<file path="config.mk">
export PLATFORM = asap7
export DESIGN_NAME = controlador_pilha_flat
export DESIGN_NICKNAME = d
export VERILOG_FILES = /design/src/rtl/controlador_pilha_if.sv /design/src/rtl/controlador_pilha.sv /design/src/flat_wrapper.sv
export SDC_FILE = /design/constraint.sdc
export NUM_CORES = 1
export LEC_CHECK = 0
export ABC_CLOCK_PERIOD_IN_PS = 530
export BUFFER_PORTS_ARGS = -buffer_cell BUFx2_ASAP7_75t_R
export CORE_MARGIN = 0.5
export CORE_UTILIZATION = 54
export CORNER = TC
export CTS_BUF_LIST = BUFx8_ASAP7_75t_R
export DETAILED_ROUTE_END_ITERATION = 8
export PLACE_DENSITY = 0.88
export SYNTH_ARGS = -nofsm -noshare
export SYNTH_HDL_FRONTEND = slang
export SYNTH_SLANG_ARGS = --single-unit
</file>
<file path="constraint.sdc">
# times in ps, capacitances in fF
create_clock -name clk -period 530 [get_ports clk]
set_clock_uncertainty 10 [all_clocks]
set_input_delay 53 -clock clk [delete_from_list [all_inputs] [get_ports clk]]
set_output_delay 53 -clock clk [all_outputs]
set_load 1 [all_outputs]
</file>
<file path="src/rtl/controlador_pilha_if.sv">
// Request/response bus between the control unit (UC) and controlador_pilha.
// master = UC side, slave = controller side.
interface controlador_pilha_if #(
  parameter int LARGURA = 16
);
  logic               req_valid;
  logic               req_ready;
  logic               req_op;
  logic               req_src;
  logic [LARGURA-1:0] din_uc;
  logic [31:0]        din_ula;
  logic               resp_valid;
  logic               resp_ready;
  logic [LARGURA-1:0] resp_data;
  logic               resp_err;

  modport master (
    output req_valid, req_op, req_src, din_uc, din_ula, resp_ready,
    input  req_ready, resp_valid, resp_data, resp_err
  );

  modport slave (
    input  req_valid, req_op, req_src, din_uc, din_ula, resp_ready,
    output req_ready, resp_valid, resp_data, resp_err
  );
endinterface

</file>
<file path="src/rtl/controlador_pilha.sv">
// controlador_pilha: request-side controller for the hardware stack.
// Accepts push/pop requests, drives one-cycle stack strobes, tracks occupancy
// and returns popped words (or an underflow marker) to the UC.
// Optional build macro PILHA_SATURA_ULA_EN: ULA push word is saturated
// signed 32->LARGURA bits instead of being truncated.
module controlador_pilha #(
  parameter int PROFUNDIDADE = 16,
  parameter int LARGURA      = 16,
  parameter int CW           = $clog2(PROFUNDIDADE + 1)
) (
  input  logic               clk,
  input  logic               rst,
  controlador_pilha_if.slave s,
  output logic               stk_push,
  output logic               stk_pop,
  output logic               stk_sel,
  output logic [LARGURA-1:0] stk_din,
  input  logic [LARGURA-1:0] stk_dout,
  output logic [CW-1:0]      contagem,
  output logic               vazia,
  output logic               cheia,
  output logic               err_overflow,
  output logic               err_underflow
);

  typedef enum logic [2:0] {
    OCIOSO     = 3'd0,
    EMPILHA    = 3'd1,
    DESEMPILHA = 3'd2,
    ESPERA     = 3'd3,
    RESPOSTA   = 3'd4,
    ERRO_OVF   = 3'd5,
    ERRO_UNF   = 3'd6
  } estado_t;

  localparam logic [CW-1:0] PROF_C = CW'(PROFUNDIDADE);
  localparam logic [CW-1:0] UM_C   = CW'(1);
  localparam logic [CW-1:0] ZERO_C = {CW{1'b0}};

  estado_t            r_estado;
  estado_t            w_prox;
  logic [CW-1:0]      r_contagem;
  logic [CW-1:0]      w_cont_prox;
  logic               r_req_ready;
  logic               r_resp_valid;
  logic [LARGURA-1:0] r_resp_data;
  logic               r_resp_err;
  logic               r_stk_push;
  logic               r_stk_pop;
  logic               r_stk_sel;
  logic [LARGURA-1:0] r_stk_din;
  logic               r_err_ovf;
  logic               r_err_unf;
  logic               w_aceita;
  logic [LARGURA-1:0] w_palavra_ula;
  logic [LARGURA-1:0] w_palavra;

`ifdef PILHA_SATURA_ULA_EN
  // Signed saturation: in range only when all bits above the target sign bit
  // replicate the 32-bit sign.
  function automatic logic [LARGURA-1:0] f_satura_ula(input logic [31:0] d);
    logic [32-LARGURA:0] topo;
    topo = d[31:LARGURA-1];
    if (topo == {(33-LARGURA){d[31]}}) begin
      return d[LARGURA-1:0];
    end else if (d[31]) begin
      return {1'b1, {(LARGURA-1){1'b0}}};
    end else begin
      return {1'b0, {(LARGURA-1){1'b1}}};
    end
  endfunction

  assign w_palavra_ula = f_satura_ula(s.din_ula);
`else
  logic w_unused_ula;
  assign w_palavra_ula = s.din_ula[LARGURA-1:0];
  assign w_unused_ula  = ^s.din_ula[31:LARGURA];
`endif

  assign w_aceita  = s.req_valid & r_req_ready & (r_estado == OCIOSO);
  assign w_palavra = s.req_src ? w_palavra_ula : s.din_uc;

  // State register of the request FSM.
  always_ff @(posedge clk or negedge rst) begin
    if (!rst) begin
      r_estado <= OCIOSO;
    end else begin
      r_estado <= w_prox;
    end
  end

  // Next state and next occupancy; occupancy only moves on a legal push/pop.
  always_comb begin
    w_prox      = r_estado;
    w_cont_prox = r_contagem;
    case (r_estado)
      OCIOSO: begin
        if (w_aceita) begin
          if (!s.req_op) begin
            if (r_contagem < PROF_C) begin
              w_prox      = EMPILHA;
              w_cont_prox = r_contagem + UM_C;
            end else begin
              w_prox = ERRO_OVF;
            end
          end else begin
            if (r_contagem != ZERO_C) begin
              w_prox      = DESEMPILHA;
              w_cont_prox = r_contagem - UM_C;
            end else begin
              w_prox = ERRO_UNF;
            end
          end
        end else begin
          w_prox = OCIOSO;
        end
      end
      EMPILHA:    w_prox = OCIOSO;
      DESEMPILHA: w_prox = ESPERA;
      ESPERA:     w_prox = RESPOSTA;
      RESPOSTA: begin
        if (r_resp_valid && s.resp_ready) begin
          w_prox = OCIOSO;
        end else begin
          w_prox = RESPOSTA;
        end
      end
      ERRO_OVF:   w_prox = OCIOSO;
      ERRO_UNF:   w_prox = RESPOSTA;
      default: begin
        w_prox      = OCIOSO;
        w_cont_prox = r_contagem;
      end
    endcase
  end

  // Registered outputs, decoded from the state being entered so every strobe
  // is aligned with the cycle spent in that state.
  always_ff @(posedge clk or negedge rst) begin
    if (!rst) begin
      r_contagem   <= ZERO_C;
      r_req_ready  <= 1'b0;
      r_resp_valid <= 1'b0;
      r_resp_data  <= {LARGURA{1'b0}};
      r_resp_err   <= 1'b0;
      r_stk_push   <= 1'b0;
      r_stk_pop    <= 1'b0;
      r_stk_sel    <= 1'b0;
      r_stk_din    <= {LARGURA{1'b0}};
      r_err_ovf    <= 1'b0;
      r_err_unf    <= 1'b0;
    end else begin
      r_contagem   <= w_cont_prox;
      r_req_ready  <= (w_prox == OCIOSO);
      r_resp_valid <= (w_prox == RESPOSTA);
      r_stk_push   <= (w_prox == EMPILHA);
      r_stk_pop    <= (w_prox == DESEMPILHA);
      r_err_ovf    <= (w_prox == ERRO_OVF);
      r_err_unf    <= (w_prox == ERRO_UNF);
      if (w_aceita) begin
        r_stk_sel <= s.req_src;
        r_stk_din <= w_palavra;
      end
      // stk_dout is valid during ESPERA; an empty pop answers with zero data.
      if (r_estado == ESPERA) begin
        r_resp_data <= stk_dout;
        r_resp_err  <= 1'b0;
      end else if (r_estado == ERRO_UNF) begin
        r_resp_data <= {LARGURA{1'b0}};
        r_resp_err  <= 1'b1;
      end
    end
  end

  assign s.req_ready    = r_req_ready;
  assign s.resp_valid   = r_resp_valid;
  assign s.resp_data    = r_resp_data;
  assign s.resp_err     = r_resp_err;
  assign stk_push       = r_stk_push;
  assign stk_pop        = r_stk_pop;
  assign stk_sel        = r_stk_sel;
  assign stk_din        = r_stk_din;
  assign contagem       = r_contagem;
  assign vazia          = (r_contagem == ZERO_C);
  assign cheia          = (r_contagem == PROF_C);
  assign err_overflow   = r_err_ovf;
  assign err_underflow  = r_err_unf;

endmodule

</file>
<file path="src/flat_wrapper.sv">
// flat-port wrapper written by rule: the top's interface ports become plain ports
module controlador_pilha_flat 
#(
  parameter int PROFUNDIDADE = 16,
  parameter int LARGURA      = 16,
  parameter int CW           = $clog2(PROFUNDIDADE + 1)
)
  (clk, rst, stk_push, stk_pop, stk_sel, stk_din, stk_dout, contagem, vazia, cheia, err_overflow, err_underflow, s_req_valid, s_req_op, s_req_src, s_din_uc, s_din_ula, s_resp_ready, s_req_ready, s_resp_valid, s_resp_data, s_resp_err);
  controlador_pilha_if #(.LARGURA(LARGURA)) s_i ();
  input  logic clk;
  input  logic rst;
  output logic stk_push;
  output logic stk_pop;
  output logic stk_sel;
  output logic [LARGURA-1:0] stk_din;
  input  logic [LARGURA-1:0] stk_dout;
  output logic [CW-1:0] contagem;
  output logic vazia;
  output logic cheia;
  output logic err_overflow;
  output logic err_underflow;
  input wire logic [$bits(s_i.req_valid)-1:0] s_req_valid;
  input wire logic [$bits(s_i.req_op)-1:0] s_req_op;
  input wire logic [$bits(s_i.req_src)-1:0] s_req_src;
  input wire logic [$bits(s_i.din_uc)-1:0] s_din_uc;
  input wire logic [$bits(s_i.din_ula)-1:0] s_din_ula;
  input wire logic [$bits(s_i.resp_ready)-1:0] s_resp_ready;
  output wire logic [$bits(s_i.req_ready)-1:0] s_req_ready;
  output wire logic [$bits(s_i.resp_valid)-1:0] s_resp_valid;
  output wire logic [$bits(s_i.resp_data)-1:0] s_resp_data;
  output wire logic [$bits(s_i.resp_err)-1:0] s_resp_err;
  assign s_i.req_valid = s_req_valid;
  assign s_i.req_op = s_req_op;
  assign s_i.req_src = s_req_src;
  assign s_i.din_uc = s_din_uc;
  assign s_i.din_ula = s_din_ula;
  assign s_i.resp_ready = s_resp_ready;
  assign s_req_ready = s_i.req_ready;
  assign s_resp_valid = s_i.resp_valid;
  assign s_resp_data = s_i.resp_data;
  assign s_resp_err = s_i.resp_err;
  controlador_pilha #(.PROFUNDIDADE(PROFUNDIDADE), .LARGURA(LARGURA), .CW(CW)) u_core (.clk(clk), .rst(rst), .s(s_i), .stk_push(stk_push), .stk_pop(stk_pop), .stk_sel(stk_sel), .stk_din(stk_din), .stk_dout(stk_dout), .contagem(contagem), .vazia(vazia), .cheia(cheia), .err_overflow(err_overflow), .err_underflow(err_underflow));
endmodule
</file>
==> results of run 1 <==
-- metal layers --
layer	global-route usage	up-vias	part of all wire
M1	-	995	-
M2	0.220	1388	0.33
M3	0.196	199	0.48
M4	0.0311	52	0.13
M5	0.0378	0	0.056
M6	0	0	0
M7	0	-	0
-- worst max-delay path, stage by stage, from the launching register on --
cell	delay, ps
DFFASRHQNx1	74
INVx1	18
OR5x1	120
OR5x1	67
AND3x1	21
-- kinds of logic (layout without fill, tap and decap cells) --
kind of cell	after synthesis	count (layout)	synth area share
xor gates and xnor gates	5	5	0.0233
and+or+nand+nor	39	39	0.113
AOI/OAI and AO/OA	64	64	0.222
buffers and inverters	81	177	0.115
adders and majority gates	1	1	0.00583
DFF	48	48	0.520
other	1	48	0.00125
-- path summary, 6_finish.rpt --
check                      depth (start not counted)                endpoint               start
max                                                4      u_core.contagem[4]  u_core.r_estado[0]
min                                                2  u_core.s.resp_data[11]        stk_dout[11]
max reg2reg                                        4      u_core.contagem[4]  u_core.r_estado[0]
min reg2reg                                        1       u_core.stk_din[7]   u_core.stk_din[7]
max in group asynchronous                          1       u_core.stk_din[5]                 rst
min in group asynchronous                          1    u_core.err_underflow                 rst
-- state kept, by name, indices dropped and copies added (netlist names) --
| signal | flops |
|---|---|
| u_core.contagem | 5 |
| u_core.err_overflow | 1 |
| u_core.s.resp_err | 1 |
| u_core.err_underflow | 1 |
| u_core.stk_push | 1 |
| u_core.s.req_ready | 1 |
| u_core.s.resp_valid | 1 |
| u_core.stk_pop | 1 |
| u_core.stk_sel | 1 |
| u_core.s.resp_data | 16 |
| u_core.r_estado | 3 |
| u_core.stk_din | 16 |
-- placed cells by master (no fill, tap or decap), types with 4 or more instances in the layout --
cell and instances:
TIEHIx1 48, AND3x1 6, OA211x2 19, OA21x2 4
INVx1 68, AO22x1 16, AOI21x1 18, BUFx2 100
BUFx8 6, NAND2x1 17, DFFASRHQNx1 48, AO21x1 4
-- final cells by class --
class / count / area share
sequential: 48 / 0.393
timing repair buffer: 100 / 0.158
multi-input combinational: 109 / 0.275
inverter: 69 / 0.0656
clock buffer: 6 / 0.0227
tap: 58 / 0.0366
tie: 48 / 0.0454
clock inverter: 2 / 0.00378
-- synth_stat cells --
| master | count | area share |
|---|---|---|
| AOI21x1 | 18 | 0.060 |
| XOR2x2 | 1 | 0.0046 |
| OR3x1 | 1 | 0.0025 |
| OAI21x1 | 1 | 0.0033 |
| OR5x1 | 2 | 0.0067 |
| FAx1 | 1 | 0.0058 |
| AND5x2 | 2 | 0.017 |
| OR2x2 | 1 | 0.0025 |
| BUFx2 | 7 | 0.015 |
| INVx1 | 68 | 0.085 |
| OA21x2 | 4 | 0.012 |
| OA211x2 | 19 | 0.063 |
| AND3x1 | 6 | 0.015 |
| DFFASRHQNx1 | 48 | 0.52 |
| AND4x1 | 3 | 0.0087 |
| TIEHIx1 | 1 | 0.0012 |
| AO22x1 | 16 | 0.060 |
| AND2x2 | 3 | 0.0075 |
| AND5x1 | 1 | 0.0033 |
| AO31x2 | 2 | 0.013 |
| XNOR2x2 | 3 | 0.014 |
| NOR2x1 | 3 | 0.0075 |
| INVx2 | 1 | 0.0017 |
| AO21x1 | 4 | 0.010 |
| BUFx6f | 1 | 0.0042 |
| XNOR2x1 | 1 | 0.0050 |
| NAND2x1 | 17 | 0.042 |
| BUFx3 | 4 | 0.010 |
-- where the power goes --
| part | internal (mW) | total (mW) | leakage [nW] | switching, mW |
|---|---|---|---|---|
| logic | 0.0969 | 0.188 | 20.0 | 0.0905 |
| clock network | 0.0403 | 0.0756 | 1.64 | 0.0352 |
| registers | 0.160 | 0.193 | 8.18 | 0.0334 |
==> metrics.cfg, run 1 <==
[outcome]
status = finished clean

[placement]
dp_slack_ps = 215
placement.cell_area_sq_um = 45.0
place_congestion = 0.547
dp.cells = 432
hpwlAfterDp_microns = 482
io_buffers = 100

[yosys]
syn_area_sq_um = 35.0
ys_seq_elements = 48
ys_seq_area_frac = 0.520
postSynthAreaPerCell_sq_um = 0.146
ys_types = 28
yosys_warnings = 1
syn_inst = 239

[power_and_ir_drop]
total_power_mw = 0.456
ir_drop_uv = 2630
p_leak_nw = 29.8
power_density_mw_per_mm2 = 9860

[global_routing]
grt_max_degree = 49
grt_pass1_vias = 2455
grt.overflow.total = 0
grt.total_usage = 0.0982
grt_pass1_wl_microns = 1020

[final_layout]
antennaDiodeCount = 0
fin_area_sq_um = 46.3
layout.nets = 452
final_cells = 440
final_util = 0.739
seqCellArea_sq_um = 18.2
drive_gt1_frac = 0.377
area_delta_synth_final_pct = 32.2
multiInputGateArea_sq_um = 12.7
fillerInstances = 348

[clock_network]
post-cts-setup-buffers = 0
cts_root_buffer = BUFx8
path_clk_slew_ps = 18
cts_buffers = 5
cts_tree = done
clock_latency_ps = 48
clock-sinks = 48
holdBufCountCts = 0
htree_levels = 2
clockBufferDepth = 2
cts_resized = 0

[die]
coreArea_sq_um = 62.6
row_count = 29
dieHeight_microns = 9.05
die_w_microns = 9.05
io_pins = 117
die_area_sq_um = 81.9
initial_utilization = 0.559

[worst_hold_path]
hold_class = primary input to flip-flop

[worst_setup_path]
arrival_ps = 353
worstPathRequired_ps = 563
cp_max_fo = 21
endpoint_kind = flip-flop
reg2reg_setup_slack_ps = 211
crit_type = flip-flop to flip-flop
start_kind = flip-flop

[sta]
tns_ps = 0
fin_crit_ps = 319
tightest_slew_ps = 213
grt_setup_unrepaired = no
fin_crit_sh = 0.603
final.setup.worst_slack_ps = 211
whs_ps = 12.2
slew_viol_final = 0
slew_headroom = 0.335
hold_viol_final = 0
finalSetupViolations = 0
fmax_mhz = 3130

[flow_run]
drv_cap = 0

[detailed_routing]
drcViolationCount = 0
wl_microns = 622
wl_per_cell_microns = 1.41
final_antenna_net_count = 0
routed_via_density = 5.99
m4_length_microns = 81
dr.pass1.iters = 2
drtIter0Drc = 55
routed-wl-m3_microns = 299
wl_m2_microns = 205
route.vias.total = 2634

No activity file was read; power rests on OpenSTA's default activity.
==> run 2: changes to the inputs <==
--- a/config.mk
+++ b/config.mk
@@ -5,14 +5,14 @@
 export SDC_FILE = /design/constraint.sdc
 export NUM_CORES = 1
 export LEC_CHECK = 0
-export ABC_CLOCK_PERIOD_IN_PS = 530
+export ABC_CLOCK_PERIOD_IN_PS = 280
 export BUFFER_PORTS_ARGS = -buffer_cell BUFx2_ASAP7_75t_R
 export CORE_MARGIN = 0.5
-export CORE_UTILIZATION = 54
+export CORE_UTILIZATION = 46
 export CORNER = TC
 export CTS_BUF_LIST = BUFx8_ASAP7_75t_R
 export DETAILED_ROUTE_END_ITERATION = 8
-export PLACE_DENSITY = 0.88
+export PLACE_DENSITY = 0.8
 export SYNTH_ARGS = -nofsm -noshare
 export SYNTH_HDL_FRONTEND = slang
 export SYNTH_SLANG_ARGS = --single-unit
==> constraint.sdc (replaced) <==
# times in ps, capacitances in fF
create_clock -name clk -period 280 [get_ports clk]
set_clock_uncertainty 10 [all_clocks]
set_input_delay 28 -clock clk [delete_from_list [all_inputs] [get_ports clk]]
set_output_delay 28 -clock clk [all_outputs]
set_load 1 [all_outputs]
==> metrics.cfg, run 2 (synthesized netlist as in run 1, its figures left out) <==
[power_and_ir_drop]
p_leak_nw = 31.5
p_sw_mw = 0.302
comb_power_share = 0.416
power_density_mw_per_mm2 = 18200
ir_drop_uv = 3760
p_int_mw = 0.569
clock_power_share = 0.165
p_seq_frac = 0.419
swShare = 0.347

[clock_network]
path_clk_slew_ps = 18
clock_latency_ps = 49
cts_root_buffer = BUFx8
clock-sinks = 48
post-cts-setup-buffers = 0
holdBufCountCts = 16
cts_tree = done
htree_levels = 2
clockBufferDepth = 2
cts_buffers = 5
cts_resized = 0

[worst_setup_path]
arrival_ps = 230
crit_start = u_core.contagem[4]
start_kind = flip-flop
crit_type = flip-flop to primary output
rr_endpoint = u_core.contagem[2]
cp_max_fo = 6
endpoint_kind = primary output
r2r-start = u_core.contagem[0]
reg2reg_setup_slack_ps = 22
worstPathRequired_ps = 242
reg2reg_depth = 4

[detailed_routing]
wl_per_cell_microns = 1.33
drtIter0Drc = 65
routed_via_density = 5.74
drcViolationCount = 0
dr.pass1.iters = 2
final_antenna_net_count = 0
wl_microns = 622
route.vias.total = 2676

[worst_hold_path]
hold_class = primary input to async pin

[sta]
tns_ps = 0
tightest_slew_ps = 207
hold_viol_final = 0
slew_headroom = 0.354
slew_viol_final = 0
finalSetupViolations = 0
fin_crit_ps = 268
fmax_mhz = 3740
grt_setup_unrepaired = no
fin_crit_sh = 0.956

[placement]
placement.cell_area_sq_um = 45.6
place_congestion = 0.529
hpwlAfterDp_microns = 479
io_buffers = 100

[flow_run]
drv_cap = 0

[final_layout]
layout.nets = 472
area_delta_synth_final_pct = 37.0
drive_gt1_frac = 0.408
layout_commonest_cell = BUFx2
layout_common_cells = 116 x BUFx2, 68 x INVx1, 48 x DFFASRHQNx1, 48 x TIEHIx1, 19 x OA211x2
antennaDiodeCount = 0
final_util = 0.642
fin_area_sq_um = 48.0

[global_routing]
grt_pass1_vias = 2661
grt.overflow.total = 0
grt.total_usage = 0.0825
grt_max_degree = 49
grt_pass1_wl_microns = 1060

[die]
io_pins = 117
initial_utilization = 0.469
die_w_microns = 9.72
coreArea_sq_um = 74.6
dieHeight_microns = 9.72
die_area_sq_um = 94.5
row_count = 32

[outcome]
status = finished clean

## run 2: through the flow
step | power [mW] | hold slack, ps | std cells | worst slack, ps
2_1_floorplan | 0.610 | -3.16 | 286 | 35.9
3_3_place_gp | 0.726 | 41.5 | 442 | 25.0
3_5_place_dp | 0.732 | 42.0 | 442 | 22.8
4_1_cts | 0.878 | 4.61 | 466 | 13.0
5_1_grt | 0.905 | 3.54 | 466 | 6.55
6_report | 0.871 | 2.10 | 466 | 12.4
## run 2: area by class of cell
type,instances,area (sq um)
clock buffer,6,1.05
clock inverter,2,0.175
fill,394,26.7
inverter,69,3.03
multi-input combinational,109,12.7
sequential,48,18.2
tap,64,1.87
tie,48,2.10
timing repair buffer,120,8.81
## run 2: routing by layer
layer,GRT usage,routed length [microns]
M2,0.175,220
M3,0.170,304
M4,0.0317,71
M5,0.0255,25
M6,0,0
M7,0,0
## run 2: power by group through the flow
stage | Combinational (mW) | Clock (mW) | Sequential [mW]
2_1_floorplan | 0.247 | 0 | 0.363
3_3_place_gp | 0.357 | 0 | 0.370
3_5_place_dp | 0.360 | 0 | 0.372
4_1_cts | 0.365 | 0.146 | 0.367
5_1_grt | 0.383 | 0.151 | 0.371
6_report | 0.362 | 0.143 | 0.365
## run 2: worst max-delay path: stages, from the launching register on
cell and delay (ps):
DFFASRHQNx1 81, INVx1 34, AND5x1 45, BUFx2 20
## run 2: worst max path at each step
stage / endpoint / slack, ps / cells past startpoint
3_5_place_dp: u_core.contagem[2] / 23 / 4
3_3_place_gp: u_core.contagem[2] / 25 / 4
5_1_grt: cheia / 7 / 3
6_report: cheia / 12 / 3
2_1_floorplan: u_core.contagem[2] / 36 / 4
4_1_cts: cheia / 13 / 3
==> run 3: changes to the inputs <==
--- a/config.mk
+++ b/config.mk
@@ -6,13 +6,13 @@
 export NUM_CORES = 1
 export LEC_CHECK = 0
 export ABC_CLOCK_PERIOD_IN_PS = 280
-export BUFFER_PORTS_ARGS = -buffer_cell BUFx2_ASAP7_75t_R
 export CORE_MARGIN = 0.5
-export CORE_UTILIZATION = 46
+export CORE_UTILIZATION = 58
 export CORNER = TC
 export CTS_BUF_LIST = BUFx8_ASAP7_75t_R
 export DETAILED_ROUTE_END_ITERATION = 8
-export PLACE_DENSITY = 0.8
+export DONT_BUFFER_PORTS = 1
+export PLACE_DENSITY = 0.79
 export SYNTH_ARGS = -nofsm -noshare
 export SYNTH_HDL_FRONTEND = slang
 export SYNTH_SLANG_ARGS = --single-unit
==> metrics.cfg, run 3 (synthesized netlist as in run 1, its figures left out) <==
[placement]
place_congestion = 0.522
hpwlAfterDp_microns = 433
io_buffers = 0

[sta]
fin_crit_ps = 260
finalSetupViolations = 0
hold_viol_final = 1
slew_headroom = 0.322
tightest_slew_ps = 217
grt_setup_unrepaired = no
fmax_mhz = 3850
fin_crit_sh = 0.928
slew_viol_final = 0
tns_ps = 0
whs_ps = -0.250

[detailed_routing]
drcViolationCount = 0
route.vias.total = 2496
dr.pass1.iters = 3
routed_via_density = 6.12
wl_microns = 646
drtIter0Drc = 44
final_antenna_net_count = 0
wl_per_cell_microns = 1.58

[worst_setup_path]
start_kind = flip-flop
cp_max_fo = 26
worstPathRequired_ps = 300
crit_type = flip-flop to flip-flop
crit_start = u_core.r_estado[0]
reg2reg_setup_slack_ps = 20
reg2reg_depth = 4
r2r-start = u_core.r_estado[0]
endpoint_kind = flip-flop
arrival_ps = 280

[power_and_ir_drop]
power_density_mw_per_mm2 = 18600
p_int_mw = 0.522
ir_drop_uv = 4280
p_seq_frac = 0.451
total_power_mw = 0.814
p_leak_nw = 27.9
comb_power_share = 0.392
p_sw_mw = 0.292
swShare = 0.359
clock_power_share = 0.157

[flow_run]
drv_cap = 0

[die]
coreArea_sq_um = 58.4
initial_utilization = 0.600
die_w_microns = 8.77
row_count = 28
dieHeight_microns = 8.77
io_pins = 117
die_area_sq_um = 76.9

[global_routing]
grt.overflow.total = 0
grt_max_degree = 49
grt.total_usage = 0.109
grt_pass1_wl_microns = 1070
grt_pass1_vias = 2450

[final_layout]
drive_gt1_frac = 0.321
layout_commonest_cell = INVx1
layout_common_cells = 69 x INVx1, 68 x BUFx2, 48 x DFFASRHQNx1, 48 x TIEHIx1, 19 x OA211x2
final_util = 0.751
fillerInstances = 289
layout.nets = 422
antennaDiodeCount = 0
area_delta_synth_final_pct = 25.3

[worst_hold_path]
hold_class = primary input to async pin

[clock_network]
cts_root_buffer = BUFx8
cts_resized = 0
cts_buffers = 5
path_clk_slew_ps = 19
cts_tree = done
clock_latency_ps = 49
clock-sinks = 48
clockBufferDepth = 2
htree_levels = 2

[outcome]
violations = negative hold slack
status = complete, but fails checks

## run 3: cell types whose count changed in the layout (fill, tap and decap cells not counted), sizes merged
cell / delta
INV: +1
BUF: -51
## run 3: metrics by stage
step	cells	area [sq um]	setup WS (ps)
after detailed placement	332	37.9	25.0
after global routing	408	43.9	13.2
final	408	43.9	20.1
after CTS	408	43.9	21.7
after floorplan	286	37.1	35.9
after global placement	332	37.9	25.8
## run 3: final timing paths
kind / endpoint
min reg2reg: u_core.stk_din[8]
max in group asynchronous: u_core.r_estado[2]
min: u_core.stk_din[9]
min in group clk: u_core.stk_din[2]
max reg2reg: u_core.stk_din[11]
max: u_core.stk_din[11]
## run 3: power by group through the flow
stage	clock network, mW	registers, mW	logic (mW)
2_1_floorplan	0	0.363	0.247
3_3_place_gp	0	0.370	0.259
3_5_place_dp	0	0.371	0.262
4_1_cts	0.130	0.367	0.318
5_1_grt	0.135	0.372	0.337
6_report	0.128	0.367	0.319
## run 3: area by class of cell
cell class	instances	area (sq um)	share of cell area
Tap cell	56	1.63	0.0372
Sequential cell	48	18.2	0.415
Clock buffer	5	0.875	0.0199
Multi-Input combinational cell	109	12.7	0.290
Clock inverter	3	0.175	0.00399
Inverter	69	3.03	0.0691
Timing Repair Buffer	70	5.13	0.117
Tie cell	48	2.10	0.0479
## run 3: worst max-delay path, cell delays in order, from the launching register on
cell,delay (ps)
DFFASRHQNx1,75
AND5x2,65
OA211x2,55
BUFx2,21
AOI21x1,12
## run 3: repair_timing
action	4_1_cts	5_1_grt
endpoints found under the hold margin	87	0
hold buffers	68	0
setup buffers	0	0
## run 3: metal layers
metal  up-vias  global-route usage  wire length [microns]
M7           -                   0                      0
M5           0              0.0382                     33
M3         188               0.226                    328
M4          54              0.0398                     79
M2        1319               0.231                    204
M1         935                   -                      -
M6           0                   0                      0
